===== src/rtl/acappella_pkg.sv =====
// Shared definitions for the a-cappella audio engines: SDRAM geometry,
// requester indices and the arbiter state encoding.
package acappella_pkg;

  typedef enum logic [1:0] {
    IDLE,
    ISSUE,
    WAIT_RD,
    DONE
  } arb_state_t;

  localparam int SDRAM_ADDR_W = 23;
  localparam int SDRAM_DATA_W = 32;

  localparam int REQ_REC   = 0;
  localparam int REQ_PLAY  = 1;
  localparam int REQ_PITCH = 2;

endpackage


===== src/rtl/sdram_arbiter_if.sv =====
// Engine-side handshake and Avalon-MM side of the SDRAM arbiter.
// master = the arbiter itself, slave = engines plus SDRAM controller.
interface sdram_arbiter_if
  import acappella_pkg::*;
#(
  parameter int NUM_REQ = 3,
  parameter int ADDR_W  = SDRAM_ADDR_W,
  parameter int DATA_W  = SDRAM_DATA_W
);
  logic [NUM_REQ-1:0]             req_read;
  logic [NUM_REQ-1:0]             req_write;
  logic [NUM_REQ-1:0][ADDR_W-1:0] req_addr;
  logic [NUM_REQ-1:0][DATA_W-1:0] req_writedata;
  logic [DATA_W-1:0]              req_readdata;
  logic [NUM_REQ-1:0]             req_finished;

  logic [ADDR_W-1:0] sdram_address;
  logic              sdram_read;
  logic              sdram_write;
  logic [DATA_W-1:0] sdram_writedata;
  logic [DATA_W-1:0] sdram_readdata;
  logic              sdram_readdatavalid;
  logic              sdram_waitrequest;

  modport master (
    input  req_read, req_write, req_addr, req_writedata,
    output req_readdata, req_finished,
    output sdram_address, sdram_read, sdram_write, sdram_writedata,
    input  sdram_readdata, sdram_readdatavalid, sdram_waitrequest
  );

  modport slave (
    output req_read, req_write, req_addr, req_writedata,
    input  req_readdata, req_finished,
    input  sdram_address, sdram_read, sdram_write, sdram_writedata,
    output sdram_readdata, sdram_readdatavalid, sdram_waitrequest
  );
endinterface


===== src/rtl/sdram_arbiter_rr_picker.sv =====
// Combinational round-robin select: first active index at or after rr_ptr,
// wrapping modulo NUM_REQ. Assumes NUM_REQ >= 2 and rr_ptr < NUM_REQ.
module rr_picker #(
  parameter int NUM_REQ = 3
) (
  input  logic [NUM_REQ-1:0]         active,
  input  logic [$clog2(NUM_REQ)-1:0] rr_ptr,
  output logic [$clog2(NUM_REQ)-1:0] grant,
  output logic                       any_active
);
  localparam int IDX_W = $clog2(NUM_REQ);

  logic [NUM_REQ-1:0][IDX_W-1:0] cand_idx;
  logic [NUM_REQ-1:0]            cand_hit;

  for (genvar gi = 0; gi < NUM_REQ; gi++) begin : g_cand
    assign cand_idx[gi] = (rr_ptr >= IDX_W'(NUM_REQ - gi)) ? rr_ptr - IDX_W'(NUM_REQ - gi)
                                                            : rr_ptr + IDX_W'(gi);
    assign cand_hit[gi] = active[cand_idx[gi]];
  end

  // Scan from the farthest offset down so the closest one to rr_ptr wins.
  always_comb begin
    grant      = '0;
    any_active = 1'b0;
    for (int k = NUM_REQ - 1; k >= 0; k--) begin
      if (cand_hit[k]) begin
        grant      = cand_idx[k];
        any_active = 1'b1;
      end
    end
  end
endmodule


===== src/rtl/sdram_arbiter.sv =====
// Round-robin arbiter turning engine read/write/finished handshakes into
// single-outstanding Avalon-MM transactions toward the SDRAM controller.
module sdram_arbiter
  import acappella_pkg::*;
#(
  parameter int NUM_REQ = 3,
  parameter int ADDR_W  = SDRAM_ADDR_W,
  parameter int DATA_W  = SDRAM_DATA_W
) (
  input logic            i_clk,
  input logic            i_rst,
  sdram_arbiter_if.master bus
);
  localparam int IDX_W = $clog2(NUM_REQ);

  arb_state_t         state_q, state_d;
  logic [IDX_W-1:0]   rr_ptr_q, rr_ptr_d;
  logic [IDX_W-1:0]   grant_q, grant_d;
  logic               op_read_q, op_read_d;
  logic [ADDR_W-1:0]  address_q, address_d;
  logic [DATA_W-1:0]  writedata_q, writedata_d;
  logic [DATA_W-1:0]  readdata_q, readdata_d;
  logic               sdram_read_q, sdram_read_d;
  logic               sdram_write_q, sdram_write_d;
  logic [NUM_REQ-1:0] finished_q, finished_d;

  logic [NUM_REQ-1:0] active;
  logic [IDX_W-1:0]   pick_idx;
  logic               any_active;

  for (genvar gi = 0; gi < NUM_REQ; gi++) begin : g_active
    assign active[gi] = bus.req_read[gi] | bus.req_write[gi];
  end

  rr_picker #(.NUM_REQ(NUM_REQ)) u_picker (
    .active     (active),
    .rr_ptr     (rr_ptr_q),
    .grant      (pick_idx),
    .any_active (any_active)
  );

  always_comb begin
    state_d       = state_q;
    rr_ptr_d      = rr_ptr_q;
    grant_d       = grant_q;
    op_read_d     = op_read_q;
    address_d     = address_q;
    writedata_d   = writedata_q;
    readdata_d    = readdata_q;
    sdram_read_d  = sdram_read_q;
    sdram_write_d = sdram_write_q;
    finished_d    = '0;
    case (state_q)
      IDLE: begin
        if (any_active) begin
          grant_d       = pick_idx;
          op_read_d     = bus.req_read[pick_idx];
          address_d     = bus.req_addr[pick_idx];
          writedata_d   = bus.req_writedata[pick_idx];
          sdram_read_d  = bus.req_read[pick_idx];
          sdram_write_d = ~bus.req_read[pick_idx];
          state_d       = ISSUE;
        end
      end
      ISSUE: begin
        if (!bus.sdram_waitrequest) begin
          sdram_read_d  = 1'b0;
          sdram_write_d = 1'b0;
          if (op_read_q) begin
            state_d = WAIT_RD;
          end else begin
            finished_d[grant_q] = 1'b1;
            state_d             = DONE;
          end
        end
      end
      WAIT_RD: begin
        if (bus.sdram_readdatavalid) begin
          readdata_d          = bus.sdram_readdata;
          finished_d[grant_q] = 1'b1;
          state_d             = DONE;
        end
      end
      DONE: begin
        rr_ptr_d = (grant_q == IDX_W'(NUM_REQ - 1)) ? '0 : grant_q + 1'b1;
        state_d  = IDLE;
      end
      default: state_d = IDLE;
    endcase
  end

  always_ff @(posedge i_clk or posedge i_rst) begin
    if (i_rst) begin
      state_q       <= IDLE;
      rr_ptr_q      <= '0;
      grant_q       <= '0;
      op_read_q     <= 1'b0;
      address_q     <= '0;
      writedata_q   <= '0;
      readdata_q    <= '0;
      sdram_read_q  <= 1'b0;
      sdram_write_q <= 1'b0;
      finished_q    <= '0;
    end else begin
      state_q       <= state_d;
      rr_ptr_q      <= rr_ptr_d;
      grant_q       <= grant_d;
      op_read_q     <= op_read_d;
      address_q     <= address_d;
      writedata_q   <= writedata_d;
      readdata_q    <= readdata_d;
      sdram_read_q  <= sdram_read_d;
      sdram_write_q <= sdram_write_d;
      finished_q    <= finished_d;
    end
  end

  assign bus.sdram_address   = address_q;
  assign bus.sdram_writedata = writedata_q;
  assign bus.sdram_read      = sdram_read_q;
  assign bus.sdram_write     = sdram_write_q;
  assign bus.req_readdata    = readdata_q;
  assign bus.req_finished    = finished_q;
endmodule


===== src/flat_wrapper.sv =====
// flat-port wrapper written by rule: the top's interface ports become plain ports
module sdram_arbiter_flat import acappella_pkg::*;
#(
  parameter int NUM_REQ = 3,
  parameter int ADDR_W  = SDRAM_ADDR_W,
  parameter int DATA_W  = SDRAM_DATA_W
)
  (i_clk, i_rst, bus_req_read, bus_req_write, bus_req_addr, bus_req_writedata, bus_req_readdata, bus_req_finished, bus_sdram_address, bus_sdram_read, bus_sdram_write, bus_sdram_writedata, bus_sdram_readdata, bus_sdram_readdatavalid, bus_sdram_waitrequest);
  sdram_arbiter_if #(.NUM_REQ(NUM_REQ), .ADDR_W(ADDR_W), .DATA_W(DATA_W)) bus_i ();
  input logic i_clk;
  input logic i_rst;
  input wire logic [$bits(bus_i.req_read)-1:0] bus_req_read;
  input wire logic [$bits(bus_i.req_write)-1:0] bus_req_write;
  input wire logic [$bits(bus_i.req_addr)-1:0] bus_req_addr;
  input wire logic [$bits(bus_i.req_writedata)-1:0] bus_req_writedata;
  output wire logic [$bits(bus_i.req_readdata)-1:0] bus_req_readdata;
  output wire logic [$bits(bus_i.req_finished)-1:0] bus_req_finished;
  output wire logic [$bits(bus_i.sdram_address)-1:0] bus_sdram_address;
  output wire logic [$bits(bus_i.sdram_read)-1:0] bus_sdram_read;
  output wire logic [$bits(bus_i.sdram_write)-1:0] bus_sdram_write;
  output wire logic [$bits(bus_i.sdram_writedata)-1:0] bus_sdram_writedata;
  input wire logic [$bits(bus_i.sdram_readdata)-1:0] bus_sdram_readdata;
  input wire logic [$bits(bus_i.sdram_readdatavalid)-1:0] bus_sdram_readdatavalid;
  input wire logic [$bits(bus_i.sdram_waitrequest)-1:0] bus_sdram_waitrequest;
  assign bus_i.req_read = bus_req_read;
  assign bus_i.req_write = bus_req_write;
  assign bus_i.req_addr = bus_req_addr;
  assign bus_i.req_writedata = bus_req_writedata;
  assign bus_req_readdata = bus_i.req_readdata;
  assign bus_req_finished = bus_i.req_finished;
  assign bus_sdram_address = bus_i.sdram_address;
  assign bus_sdram_read = bus_i.sdram_read;
  assign bus_sdram_write = bus_i.sdram_write;
  assign bus_sdram_writedata = bus_i.sdram_writedata;
  assign bus_i.sdram_readdata = bus_sdram_readdata;
  assign bus_i.sdram_readdatavalid = bus_sdram_readdatavalid;
  assign bus_i.sdram_waitrequest = bus_sdram_waitrequest;
  sdram_arbiter #(.NUM_REQ(NUM_REQ), .ADDR_W(ADDR_W), .DATA_W(DATA_W)) u_core (.i_clk(i_clk), .i_rst(i_rst), .bus(bus_i));
endmodule

===== config.mk =====
export PLATFORM = asap7
export DESIGN_NAME = sdram_arbiter_flat
export DESIGN_NICKNAME = d
export VERILOG_FILES = /design/src/rtl/acappella_pkg.sv /design/src/rtl/sdram_arbiter_if.sv /design/src/rtl/sdram_arbiter_rr_picker.sv /design/src/rtl/sdram_arbiter.sv /design/src/flat_wrapper.sv
export SDC_FILE = /design/constraint.sdc
export NUM_CORES = 1
export LEC_CHECK = 0
export ABC_AREA = 1
export BUFFER_PORTS_ARGS = -buffer_cell BUFx2_ASAP7_75t_R
export CAP_MARGIN = 20
export CORE_MARGIN = 2.5
export CORE_UTILIZATION = 40
export CORNER = BC
export CTS_CLUSTER_DIAMETER = 20
export DETAILED_ROUTE_END_ITERATION = 10
export PLACE_DENSITY = 0.67
export SETUP_SLACK_MARGIN = 5.0
export SYNTH_ARGS = -nofsm -noshare
export SYNTH_HDL_FRONTEND = slang
export SYNTH_SLANG_ARGS = --single-unit

===== constraint.sdc =====
# times in ps, capacitances in fF
create_clock -name i_clk -period 230 [get_ports i_clk]
set_input_delay 11.5 -clock i_clk [delete_from_list [all_inputs] [get_ports i_clk]]
set_output_delay 11.5 -clock i_clk [all_outputs]
set_load 0.5 [all_outputs]

## Word-level counts from Yosys, hierarchy flattened

Index checks and enable logic that the tools add are counted.

| cells by class | value |
|---|---|
| add/sub/neg operators | 6 |
| $lt $le $gt $ge | 9 |
| equality and inequality tests | 7 |
| muxes and demuxes | 38 |
| bitwise gates (word level) | 4 |
| reductions and logical operators | 7 |

Operators with widths:

| cell | count |
|---|---|
| $bmux 32 s2 | 1 |
| $bmux 23 s2 | 1 |
| $mux 32 | 1 |
| $mux 23 | 1 |
| $mux 2 | 10 |
| $lt 2x3->1 const B | 5 |
| $mux 1 | 12 |
| $mux 3 | 3 |
| $bmux 1 s2 | 4 |
| $pmux 2 s4 | 1 |
| $eq 2x2->1 const B | 3 |
| $pmux 3 s2 | 1 |
| $reduce_and 3->1 | 2 |
| $add 2x1->2 const B | 2 |
| $ge 2x1->1 const B | 2 |
| $ge 2x2->1 const B | 2 |
| $ne 2x2->1 const B | 2 |
| $pmux 1 s2 | 2 |
| $reduce_and 2->1 | 2 |
| $sub 2x2->2 const B | 2 |
| $or 1x1->1 | 3 |
| $add 2x2->2 const B | 1 |
| $demux 1 s2 | 1 |
| $eq 2x1->1 const B | 1 |
| 6 further kinds | 6 |

| word-level totals | value |
|---|---|
| register bits after elaboration | 99 |
| word-level logic and storage cells | 81 |

## Longest topological paths before layout

Gate-level depths: netlist (run 1).

| logic depth | value |
|---|---|
| depth after elaboration | 12 |
| depth in mapped cells | 12 |
| gate-level depth less buffers | 11 |

## Hierarchy

From an unflattened synthesis (run 1), not the netlist that was laid out.

| second synthesis, totals | value |
|---|---|
| cells, all modules | 794 |
| area total of the unflattened synthesis | 96.505 um^2 |

Modules (own cells, without submodules):

| module | instances | cells each | area an instance (um^2) | sequential area each (um^2) |
|---|---|---|---|---|
| sdram_arbiter | 1 | 768 | 94.070 | 37.529 |
| rr_picker | 1 | 26 | 2.435 | 0.000 |

## Least setup slack after synthesis (run 1)

No wires, ideal clock.

| timing path | value |
|---|---|
| path kind | flip-flop to flip-flop |
| start | register u_core.rr_ptr_q[0] |
| end | register u_core.writedata_q[16] (netlist: u_core.bus.sdram_writedata[16]) |
| arrival time | 220.5 ps |
| path slack | -5.5 ps |
| stages on the path, launching flop included | 12 |
| period minus slack after synthesis | 235.5 ps |
| cells stage by stage | DFFASRHQNx1 INVx3 NAND2x2 NOR2x2 INVx2 NAND2x2 NOR2x1 AOI21x1 BUFx2 AND2x2 OAI21x1 NAND2x1 |

| between the ends | value |
|---|---|
| cells in the longest elaborated chain, start to end | 9 |
| elaborated cells between the ends (all ways) | 26 |

RTL lines:

| item | line | source |
|---|---|---|
| from (decl) | sdram_arbiter.sv:17 | `logic [IDX_W-1:0] rr_ptr_q, rr_ptr_d;` |
| from (signal assigned) | sdram_arbiter.sv:106 | `rr_ptr_q <= rr_ptr_d;` |
| $add 2x2->2 (tied with other cells) | sdram_arbiter_rr_picker.sv:18 | `: rr_ptr + IDX_W'(gi);` |
| $mux 2 | sdram_arbiter_rr_picker.sv:17 | `assign cand_idx[gi] = (rr_ptr >= IDX_W'(NUM_REQ - gi)) ? rr_ptr - IDX_W'(NUM_REQ - gi)` |
| $bmux 1 s2 | sdram_arbiter_rr_picker.sv:19 | `assign cand_hit[gi] = active[cand_idx[gi]];` |
| $mux 1 (implied by the code) | sdram_arbiter_rr_picker.sv:19 |  |
| $mux 2 (3 in series) | sdram_arbiter_rr_picker.sv:27 | `if (cand_hit[k]) begin` |
| $bmux 32 s2 | sdram_arbiter.sv:59 | `writedata_d = bus.req_writedata[pick_idx];` |
| $mux 32 (implied by the code) | sdram_arbiter.sv:59 |  |
| to (signal assigned) | sdram_arbiter.sv:110 | `writedata_q <= writedata_d;` |
| to (decl) | sdram_arbiter.sv:21 | `logic [DATA_W-1:0] writedata_q, writedata_d;` |

Parallel ways exist; a longest one is shown, timed or not. The select of a mux whose other input is x is not followed.
A chain may end at the register's enable or synchronous reset.

## Worst setup path after layout (run 1)

| timing path | value |
|---|---|
| start | register u_core.rr_ptr_q[0] |
| end | register u_core.address_q[18] (netlist: u_core.bus.sdram_address[18]) |

| between the ends | value |
|---|---|
| cells in the longest elaborated chain, start to end | 9 |
| elaborated cells between the ends (all ways) | 26 |

RTL lines:

| item | line | source |
|---|---|---|
| $add 2x2->2 (tied with other cells) | sdram_arbiter_rr_picker.sv:18 |  |
| $mux 2 | sdram_arbiter_rr_picker.sv:17 |  |
| $bmux 1 s2 | sdram_arbiter_rr_picker.sv:19 |  |
| $mux 1 (implied by the code) | sdram_arbiter_rr_picker.sv:19 |  |
| $mux 2 (3 in series) | sdram_arbiter_rr_picker.sv:27 |  |
| $bmux 23 s2 | sdram_arbiter.sv:58 | `address_d = bus.req_addr[pick_idx];` |
| $mux 23 (implied by the code) | sdram_arbiter.sv:58 |  |
| to (signal assigned) | sdram_arbiter.sv:109 | `address_q <= address_d;` |
| to (decl) | sdram_arbiter.sv:20 | `logic [ADDR_W-1:0] address_q, address_d;` |

Parallel ways exist; a longest one is shown, timed or not. The select of a mux whose other input is x is not followed.

==> results of run 1 <==
## cells in the mapped netlist
cell / number / area, um2
TIEHIx1: 1 / 0.0437
INVx4: 1 / 0.0875
AO21x1: 38 / 3.32
DFFASRHQNx1: 99 / 37.5
BUFx6f: 8 / 1.17
XNOR2x1: 1 / 0.175
NAND2x2: 4 / 0.583
INVx3: 1 / 0.0729
BUFx4f: 2 / 0.233
OA21x2: 2 / 0.204
INVx2: 4 / 0.233
BUFx5: 1 / 0.117
INVx1: 139 / 6.08
BUFx3: 11 / 0.962
AOI21x1: 29 / 3.38
AND2x2: 82 / 7.17
BUFx2: 23 / 1.68
OAI22x1: 1 / 0.146
AND3x1: 39 / 3.41
NOR2x2: 5 / 0.729
AO31x2: 1 / 0.233
AND4x1: 1 / 0.102
NAND3x1: 2 / 0.321
OAI21x1: 92 / 10.7
NOR2x1: 128 / 11.2
NAND2x1: 122 / 10.7
BUFx4: 1 / 0.102
## critical path, cell delays in order, from the launching register on
cell         delay [ps]
DFFASRHQNx1          50
BUFx3                19
XNOR2x1              22
NAND2x2              13
INVx2                 9
BUFx3                14
AOI21x1              10
OAI21x1              11
BUFx6f               22
BUFx6f               22
OAI21x1              12
OAI21x1              10
NAND2x1              10
## registers in the layout, indices dropped and copies added, names as in the netlist
| signal | flops |
|---|---|
| u_core.bus.sdram_write | 1 |
| u_core.bus.req_readdata | 32 |
| u_core.bus.sdram_read | 1 |
| u_core.state_q | 2 |
| u_core.bus.sdram_writedata | 32 |
| u_core.bus.req_finished | 3 |
| u_core.op_read_q | 1 |
| u_core.bus.sdram_address | 23 |
| u_core.rr_ptr_q | 2 |
| u_core.grant_q | 2 |
## per-layer routing
metal	share of wire	wire length (um)
M4	0.13	483
M3	0.48	1760
M5	0.096	355
M7	0	0
M2	0.30	1110
M6	0	0
## area by class of cell
type	count	area, um2	share of cell area
repair buffers	802	62.9	0.370
multi-input cells	547	53.1	0.312
flip-flops and latches	99	37.5	0.221
inverters	145	6.52	0.0383
tie cells	99	4.33	0.0254
well taps	116	3.38	0.0199
clock inverters	7	1.43	0.00840
clock buffers	9	0.919	0.00540
## repair_timing
action	4_1_cts	5_1_grt
gates cloned	4	3
resized for setup	26	20
setup endpoints to repair	60	60
hold buffers	281	139
endpoints found under the hold margin	114	60
pin swaps	4	5
setup buffers	8	6
## metrics by stage
stage	area [um2]	power [W]	worst slack (ps)	utilization
5_1_grt	170	0.00582	-18.7	0.687
3_3_place_gp	133	0.00464	-11.1	0.536
2_1_floorplan	106	0.00385	-2.95	-
4_1_cts	158	0.00539	-5.62	0.638
6_report	170	0.00560	-12.3	0.687
3_5_place_dp	133	0.00466	-14.1	0.536
## power groups by stage
stage / Combinational (W) / Clock [W] / Sequential, W
after detailed placement: 0.00341 / 0 / 0.00124
final: 0.00400 / 0.000388 / 0.00122
after global routing: 0.00417 / 0.000410 / 0.00123
after global placement: 0.00340 / 0 / 0.00124
after floorplan: 0.00262 / 0 / 0.00123
after CTS: 0.00377 / 0.000396 / 0.00122
## cells by family after synthesis
logic type,Yosys count,share of synthesized area
AOI/OAI and AO/OA,163,0.179
xor gates and xnor gates,1,0.00174
buffers and inverters,191,0.107
DFF,99,0.373
other,1,0.000434
and+or+nand+nor,383,0.340
## path summary, 6_finish.rpt
| kind | startpoint | endpoint | cells past startpoint |
|---|---|---|---|
| hold / removal | bus_req_writedata[73] | u_core.bus.sdram_writedata[9] | 6 |
| max in group asynchronous | i_rst | u_core.state_q[1] | 6 |
| hold reg to reg | u_core.bus.req_readdata[24] | u_core.bus.req_readdata[24] | 2 |
| setup / recovery | u_core.rr_ptr_q[0] | u_core.bus.sdram_address[18] | 12 |
| min in group asynchronous | i_rst | u_core.bus.sdram_address[3] | 5 |
| setup reg to reg | u_core.rr_ptr_q[0] | u_core.bus.sdram_address[18] | 12 |
==> impl_metrics.toml, run 1 <==
[min_path]
hold_class = "in2reg"

[critical_path]
cp_max_fo = 11
critPathCaptureType = "flip-flop"
rrSetupSlack_ps = -12
crit_type = "reg2reg"
start_kind = "flip-flop"
cp.required_ps = 268
crit_arrival_ps = 280

[detailed_routing]
first_pass_iters = 4
wl_um = 3710
drc = 0
vias = 10595
viasPerCell = 5.81
drt_iter0_markers = 147
ant_nets = 0
wl_per_cell_um = 2.03

[placed_design]
dpl.cell_count = 1367
port_buffers = 298
hpwl_um = 2420
gp_congestion = 0.548

[power_and_ir_drop]
ir_drop_mv = 13.7
seqPwrFrac = 0.218
power_leakage_nw = 95.0
internal_power_w = 0.00309
switchingPower_w = 0.00251
p_sw_frac = 0.448
power_density_nw_per_um2 = 32900
pwr-share-comb = 0.713
clock_power_share = 0.069

[grt]
grt_pass1_wl_um = 4900
busiest_layer = "M3"
overflow = 0
m3_usage = 0.178
use_m2 = 0.167
gr-usage-all-layers = 0.0885
grt_pass1_vias = 9347
grt_max_degree = 35
use_m4 = 0.0458

[run]
drv_cap = 0

[timing]
worst_pin_slew_ps = 110
fin_ws_ps = -12.3
hold_violations = 0
finalCritPeriodShare = 1.05
finClkSkew_ps = 3.06
relSlewSlack = 0.655
fin_crit_ps = 242
fmax_ghz = 4.13
slew_viol_final = 0
grt_setup_unrepaired = "true"
setup_viol = 59
fin_tns_setup_ps = -444
whs_ps = 0.718

[floorplanning]
die_area_um2 = 435
core-area_um2 = 248
io_pins = 299
initial_core_util = 0.406
fp-row-count = 58
dieHeight_um = 20.9
die_x_um = 20.9

[clocking]
cts_root_buffer = "BUFx4"
clk_latency_ps = 51
cts_num_sinks = 99
cts_htree_levels = 3
cts_made_buffers = 9
path_clk_slew_ps = 24
cts_tree = "built"
clock_tree.buffer_depth = 2

[synth]
synth-seq-cells = 99
synth_area_um2 = 101
synth_warnings = 1
ys_seq_area_frac = 0.373
syn_area_per_cell_um2 = 0.120
ys_types = 27
synthCells = 838

[final_layout]
fin_cells = 1824
final_nets = 1910
area_growth_pct = 69.0
final_cell_mix = "718 x BUFx2, 138 x INVx1, 124 x NOR2x1"
nFillCells = 1160
diodes = 0
final_common_cell = "BUFx2"
drive_gt1_frac = 0.541

[outcome]
outcome = "complete, but fails checks"
violations = "setup timing"
(Power assumes the default switching activity.)
==> inputs of run 2 (changes only) <==
--- a/config.mk
+++ b/config.mk
@@ -9,11 +9,11 @@
 export BUFFER_PORTS_ARGS = -buffer_cell BUFx2_ASAP7_75t_R
 export CAP_MARGIN = 20
 export CORE_MARGIN = 2.5
-export CORE_UTILIZATION = 40
+export CORE_UTILIZATION = 34
 export CORNER = BC
 export CTS_CLUSTER_DIAMETER = 20
 export DETAILED_ROUTE_END_ITERATION = 10
-export PLACE_DENSITY = 0.67
+export PLACE_DENSITY = 0.59
 export SETUP_SLACK_MARGIN = 5.0
 export SYNTH_ARGS = -nofsm -noshare
 export SYNTH_HDL_FRONTEND = slang
==> impl_metrics.toml, run 2 (synthesis gave the netlist of run 1 again) <==
[placed_design]
dpl.cell_count = 1370
port_buffers = 298
hpwl_um = 2510
gp_congestion = 0.533

[critical_path]
r2r_start = "u_core.rr_ptr_q[0]"
rrSetupSlack_ps = -34
cp.required_ps = 269
reg2reg_to = "u_core.bus.sdram_writedata[16]"
start_kind = "flip-flop"
critPathCaptureType = "flip-flop"
r2r_cells = 12
critPathMaxStageDelay_ps = 61
path_cells = "BUFx3 -> NAND2x2 -> BUFx3 -> NOR2x1 -> NOR2x1 -> AOI21x1 -> OAI21x1 -> BUFx6f -> BUFx24 -> AND2x2 -> OAI21x1 -> NAND2x1"
crit_path_top_delay_cell = "DFFASRHQNx1"
crit_arrival_ps = 304
crit_type = "reg2reg"
cp_max_fo = 43

[final_layout]
final_util = 0.606
fin_cells = 1846
drive_gt1_frac = 0.557
area_growth_pct = 72.6
nFillCells = 1413
diodes = 0
final_cell_mix = "728 x BUFx2, 135 x INVx1, 119 x NAND2x1"
final_common_cell = "BUFx2"
final_nets = 1924

[timing]
slew_viol_final = 0
hold_violations = 0
finClkSkew_ps = 4.24
relSlewSlack = 0.681
setup_viol = 59
fin_tns_setup_ps = -1141
finalCritPeriodShare = 1.15
fin_crit_ps = 264
whs_ps = 0.667
grt_setup_unrepaired = "true"
worst_pin_slew_ps = 102
fmax_ghz = 3.78
fin_ws_ps = -34.3

[power_and_ir_drop]
clock_power_share = 0.071
seqPwrFrac = 0.211
ir_drop_mv = 12.4
power_leakage_nw = 98.8
internal_power_w = 0.00320
pwr-share-comb = 0.718
p_sw_frac = 0.444
switchingPower_w = 0.00256
power_density_nw_per_um2 = 33200

[floorplanning]
die_area_um2 = 493
core-area_um2 = 287
dieHeight_um = 22.2
io_pins = 299
fp-row-count = 62
die_x_um = 22.2
initial_core_util = 0.351

[clocking]
path_clk_slew_ps = 27
cts_root_buffer = "BUFx4"
cts_htree_levels = 3
clock_tree.buffer_depth = 2
cts_num_sinks = 99
clk_latency_ps = 51
cts_tree = "built"
cts_made_buffers = 9

[grt]
gr-usage-all-layers = 0.0816
grt_max_degree = 44
grt_pass1_wl_um = 5060
overflow = 0
grt_pass1_vias = 9459

[detailed_routing]
vias = 10479
wl_per_cell_um = 1.98
ant_nets = 0
viasPerCell = 5.68
wl_um = 3650
drt_iter0_markers = 151
first_pass_iters = 4
drc = 0

[run]
drv_cap = 0

[outcome]
outcome = "complete, but fails checks"
violations = "setup timing"

[min_path]
hold_class = "in2async"
==> run 2: power by group through the flow <==
stage | sequential (W) | combinational (W) | clock (W)
4_1_cts | 0.00122 | 0.00371 | 0.000419
3_3_place_gp | 0.00124 | 0.00346 | 0
3_5_place_dp | 0.00124 | 0.00347 | 0
2_1_floorplan | 0.00123 | 0.00262 | 0
5_1_grt | 0.00124 | 0.00434 | 0.000433
6_report | 0.00122 | 0.00414 | 0.000407
==> run 2: worst max path at each step <==
| stage | from | end | slack [ps] |
|---|---|---|---|
| finish | u_core.rr_ptr_q[0] | u_core.bus.sdram_writedata[16] | -34 |
| floorplan | u_core.rr_ptr_q[0] | u_core.bus.sdram_address[13] | -3 |
| global route | u_core.rr_ptr_q[0] | u_core.bus.sdram_writedata[16] | -42 |
| global placement | u_core.rr_ptr_q[0] | u_core.bus.sdram_writedata[17] | -4 |
| CTS | u_core.rr_ptr_q[0] | u_core.bus.sdram_writedata[29] | -7 |
| detailed placement | u_core.rr_ptr_q[0] | u_core.bus.sdram_address[6] | -5 |
==> run 2: cell type report <==
cell class / instances / area (um2) / share of cell area
repair inverters: 1 / 0.0583 / 0.000336
clock buffers: 9 / 0.919 / 0.00529
well taps: 124 / 3.62 / 0.0208
inverters: 145 / 6.56 / 0.0378
clock inverters: 7 / 1.59 / 0.00914
repair buffers: 815 / 65.2 / 0.375
multi-input cells: 547 / 54.0 / 0.311
tie cells: 99 / 4.33 / 0.0249
flip-flops and latches: 99 / 37.5 / 0.216
==> run 2: metrics by stage <==
stage	total power (W)	setup slack [ps]	instance area, um2
after floorplan	0.00385	-2.95	106
after global placement	0.00470	-4.16	133
after detailed placement	0.00471	-5.04	133
after CTS	0.00535	-7.47	157
after global routing	0.00601	-41.6	174
final	0.00576	-34.3	174
==> run 2: worst max-delay path, delay by kind of cell, from the launching register on <==
family | cells | cell delay, ps
buf+inv | 4 | 75
flops | 1 | 61
simple gates | 5 | 60
compound gates | 3 | 33
==> run 2: routing by layer <==
layer | vias up | routed length (um) | GRT usage
M1 | 4191 | - | -
M2 | 5389 | 1150 | 0.157
M3 | 681 | 1740 | 0.157
M4 | 218 | 453 | 0.0428
M5 | 0 | 301 | 0.0454
M6 | 0 | 0 | 0
M7 | - | 0 | 0
==> run 2: repair_timing <==
action / CTS / global route
hold buffers: 280 / 148
hold endpoints to repair: 116 / 56
resized for setup: 14 / 58
setup buffers: 2 / 21
endpoints found under the setup margin: 59 / 60
pin swaps: 2 / 14
cloned: 2 / 8
==> inputs of run 3 (changes only) <==
--- a/config.mk
+++ b/config.mk
@@ -9,11 +9,12 @@
 export BUFFER_PORTS_ARGS = -buffer_cell BUFx2_ASAP7_75t_R
 export CAP_MARGIN = 20
 export CORE_MARGIN = 2.5
-export CORE_UTILIZATION = 34
+export CORE_UTILIZATION = 40
 export CORNER = BC
 export CTS_CLUSTER_DIAMETER = 20
 export DETAILED_ROUTE_END_ITERATION = 10
-export PLACE_DENSITY = 0.59
+export PLACE_DENSITY = 0.67
+export REMOVE_ABC_BUFFERS = 1
 export SETUP_SLACK_MARGIN = 5.0
 export SYNTH_ARGS = -nofsm -noshare
 export SYNTH_HDL_FRONTEND = slang
==> impl_metrics.toml, run 3 (synthesis gave the netlist of run 1 again) <==
[grt]
grt_pass1_wl_um = 5240
gr-usage-all-layers = 0.0954
grt_pass1_vias = 9506
overflow = 0
grt_max_degree = 36

[timing]
hold_violations = 1
fin_ws_ps = -8.27
whs_ps = -0.0789
grt_setup_unrepaired = "true"
setup_viol = 47
fmax_ghz = 4.20
worst_pin_slew_ps = 87.8
finalCritPeriodShare = 1.04
finClkSkew_ps = 3.70
relSlewSlack = 0.726
slew_viol_final = 0
fin_crit_ps = 238

[power_and_ir_drop]
internal_power_w = 0.00322
clock_power_share = 0.065
seqPwrFrac = 0.210
power_leakage_nw = 97.6
pwr-share-comb = 0.725
power_density_nw_per_um2 = 34100
ir_drop_mv = 10.4
p_sw_frac = 0.442
report.power.total_w = 0.00578
switchingPower_w = 0.00256

[clocking]
cts_htree_levels = 3
cts_root_buffer = "BUFx4"
cts_num_sinks = 99
clk_latency_ps = 50
cts_tree = "built"
clock_tree.buffer_depth = 2
cts_made_buffers = 9
path_clk_slew_ps = 24

[detailed_routing]
wl_um = 3900
viasPerCell = 5.98
drc = 0
vias = 10761
ant_nets = 0
first_pass_iters = 4
drt_iter0_markers = 196
wl_per_cell_um = 2.16

[critical_path]
crit_family = "simple AND/OR/NAND/NOR gates"
crit_path_top_delay_cell = "DFFASRHQNx1"
crit_arrival_ps = 276
crit_type = "reg2reg"
critPathMaxStageDelay_ps = 47
cp_max_fo = 13
critPathCaptureType = "flip-flop"
cp_num_buf_inv = 3
path_cells = "BUFx3 -> XNOR2x1 -> AND2x2 -> NOR2x1 -> NAND2x1 -> OAI21x1 -> BUFx6f -> BUFx12f -> NOR2x1 -> OAI21x1 -> NAND2x1"
cp.required_ps = 267
start_kind = "flip-flop"

[floorplanning]
dieHeight_um = 20.9
fp-row-count = 58
io_pins = 299
initial_core_util = 0.406
die_x_um = 20.9
die_area_um2 = 435
core-area_um2 = 248

[final_layout]
final_util = 0.685
final_cell_mix = "687 x BUFx2, 138 x INVx1, 123 x NOR2x1"
final_nets = 1887
nFillCells = 1128
diodes = 0
area_growth_pct = 68.6
drive_gt1_frac = 0.538
final_common_cell = "BUFx2"
fin_cells = 1801

[outcome]
outcome = "complete, but fails checks"
violations = "hold timing, setup timing"

[placed_design]
port_buffers = 298
dpl.cell_count = 1371
gp_congestion = 0.550
hpwl_um = 2540

[run]
drv_cap = 0

[min_path]
hold_class = "in2reg"
run 3: layout make-up:
type                       count  area, um2  area share
timing repair buffer         779       63.3       0.373
tie                           99       4.33      0.0255
multi-input combinational    547       53.1       0.313
tap                          116       3.38      0.0199
clock buffer                  10       1.09     0.00644
inverter                     145       6.53      0.0385
clock inverter                 6      0.554     0.00326
sequential                    99       37.5       0.221
run 3: routing by layer:
layer,vias to the layer above,global-route usage,routed length [um]
M4,176,0.0765,708
M6,0,0,0
M5,4,0.0366,242
M2,5550,0.181,1150
M3,915,0.178,1790
M1,4116,-,-
M7,-,0,0
run 3: final timing paths:
check | start | endpoint | slack [ps] | cells past startpoint
max in group asynchronous | i_rst | u_core.bus.sdram_writedata[16] | 194 | 5
min in group asynchronous | i_rst | u_core.bus.sdram_writedata[7] | 9 | 5
setup / recovery | u_core.rr_ptr_q[0] | u_core.bus.sdram_writedata[5] | -8 | 11
hold / removal | bus_req_writedata[90] | u_core.bus.sdram_writedata[26] | -0.08 | 6
setup reg to reg | u_core.rr_ptr_q[0] | u_core.bus.sdram_writedata[5] | -8 | 11
hold reg to reg | u_core.bus.req_readdata[24] | u_core.bus.req_readdata[24] | 48 | 2
run 3: worst register-to-register path: stages (launching register included):
cell and delay (ps):
DFFASRHQNx1 47, BUFx3 18, XNOR2x1 22, AND2x2 19, NOR2x1 11, NAND2x1 14
OAI21x1 11, BUFx6f 21, BUFx12f 21, NOR2x1 18, OAI21x1 11, NAND2x1 12
run 3: what timing repair did:
action,in CTS,in global routing
pin swaps,10,14
hold endpoints to repair,110,57
gates cloned,5,2
hold buffers,281,108
endpoints found under the setup margin,60,60
gates resized for setup,45,34
setup buffers,7,11
run 3: metrics by stage:
step           worst slack (ps)  setup TNS (ps)  instance area, um2
4_1_cts                   -1.63           -11.0                 159
6_report                  -8.27            -133                 170
2_1_floorplan              -378          -17627                 101
5_1_grt                   -14.0            -552                 170
3_5_place_dp              -5.60            -122                 133
3_3_place_gp              -2.11           -18.6                 133
run 3: power groups by stage:
stage,sequential [W],combinational (W),clock [W]
after floorplan,0.00123,0.00254,0
after global placement,0.00123,0.00346,0
after detailed placement,0.00124,0.00348,0
after CTS,0.00121,0.00389,0.000377
after global routing,0.00123,0.00437,0.000396
final,0.00121,0.00419,0.000375
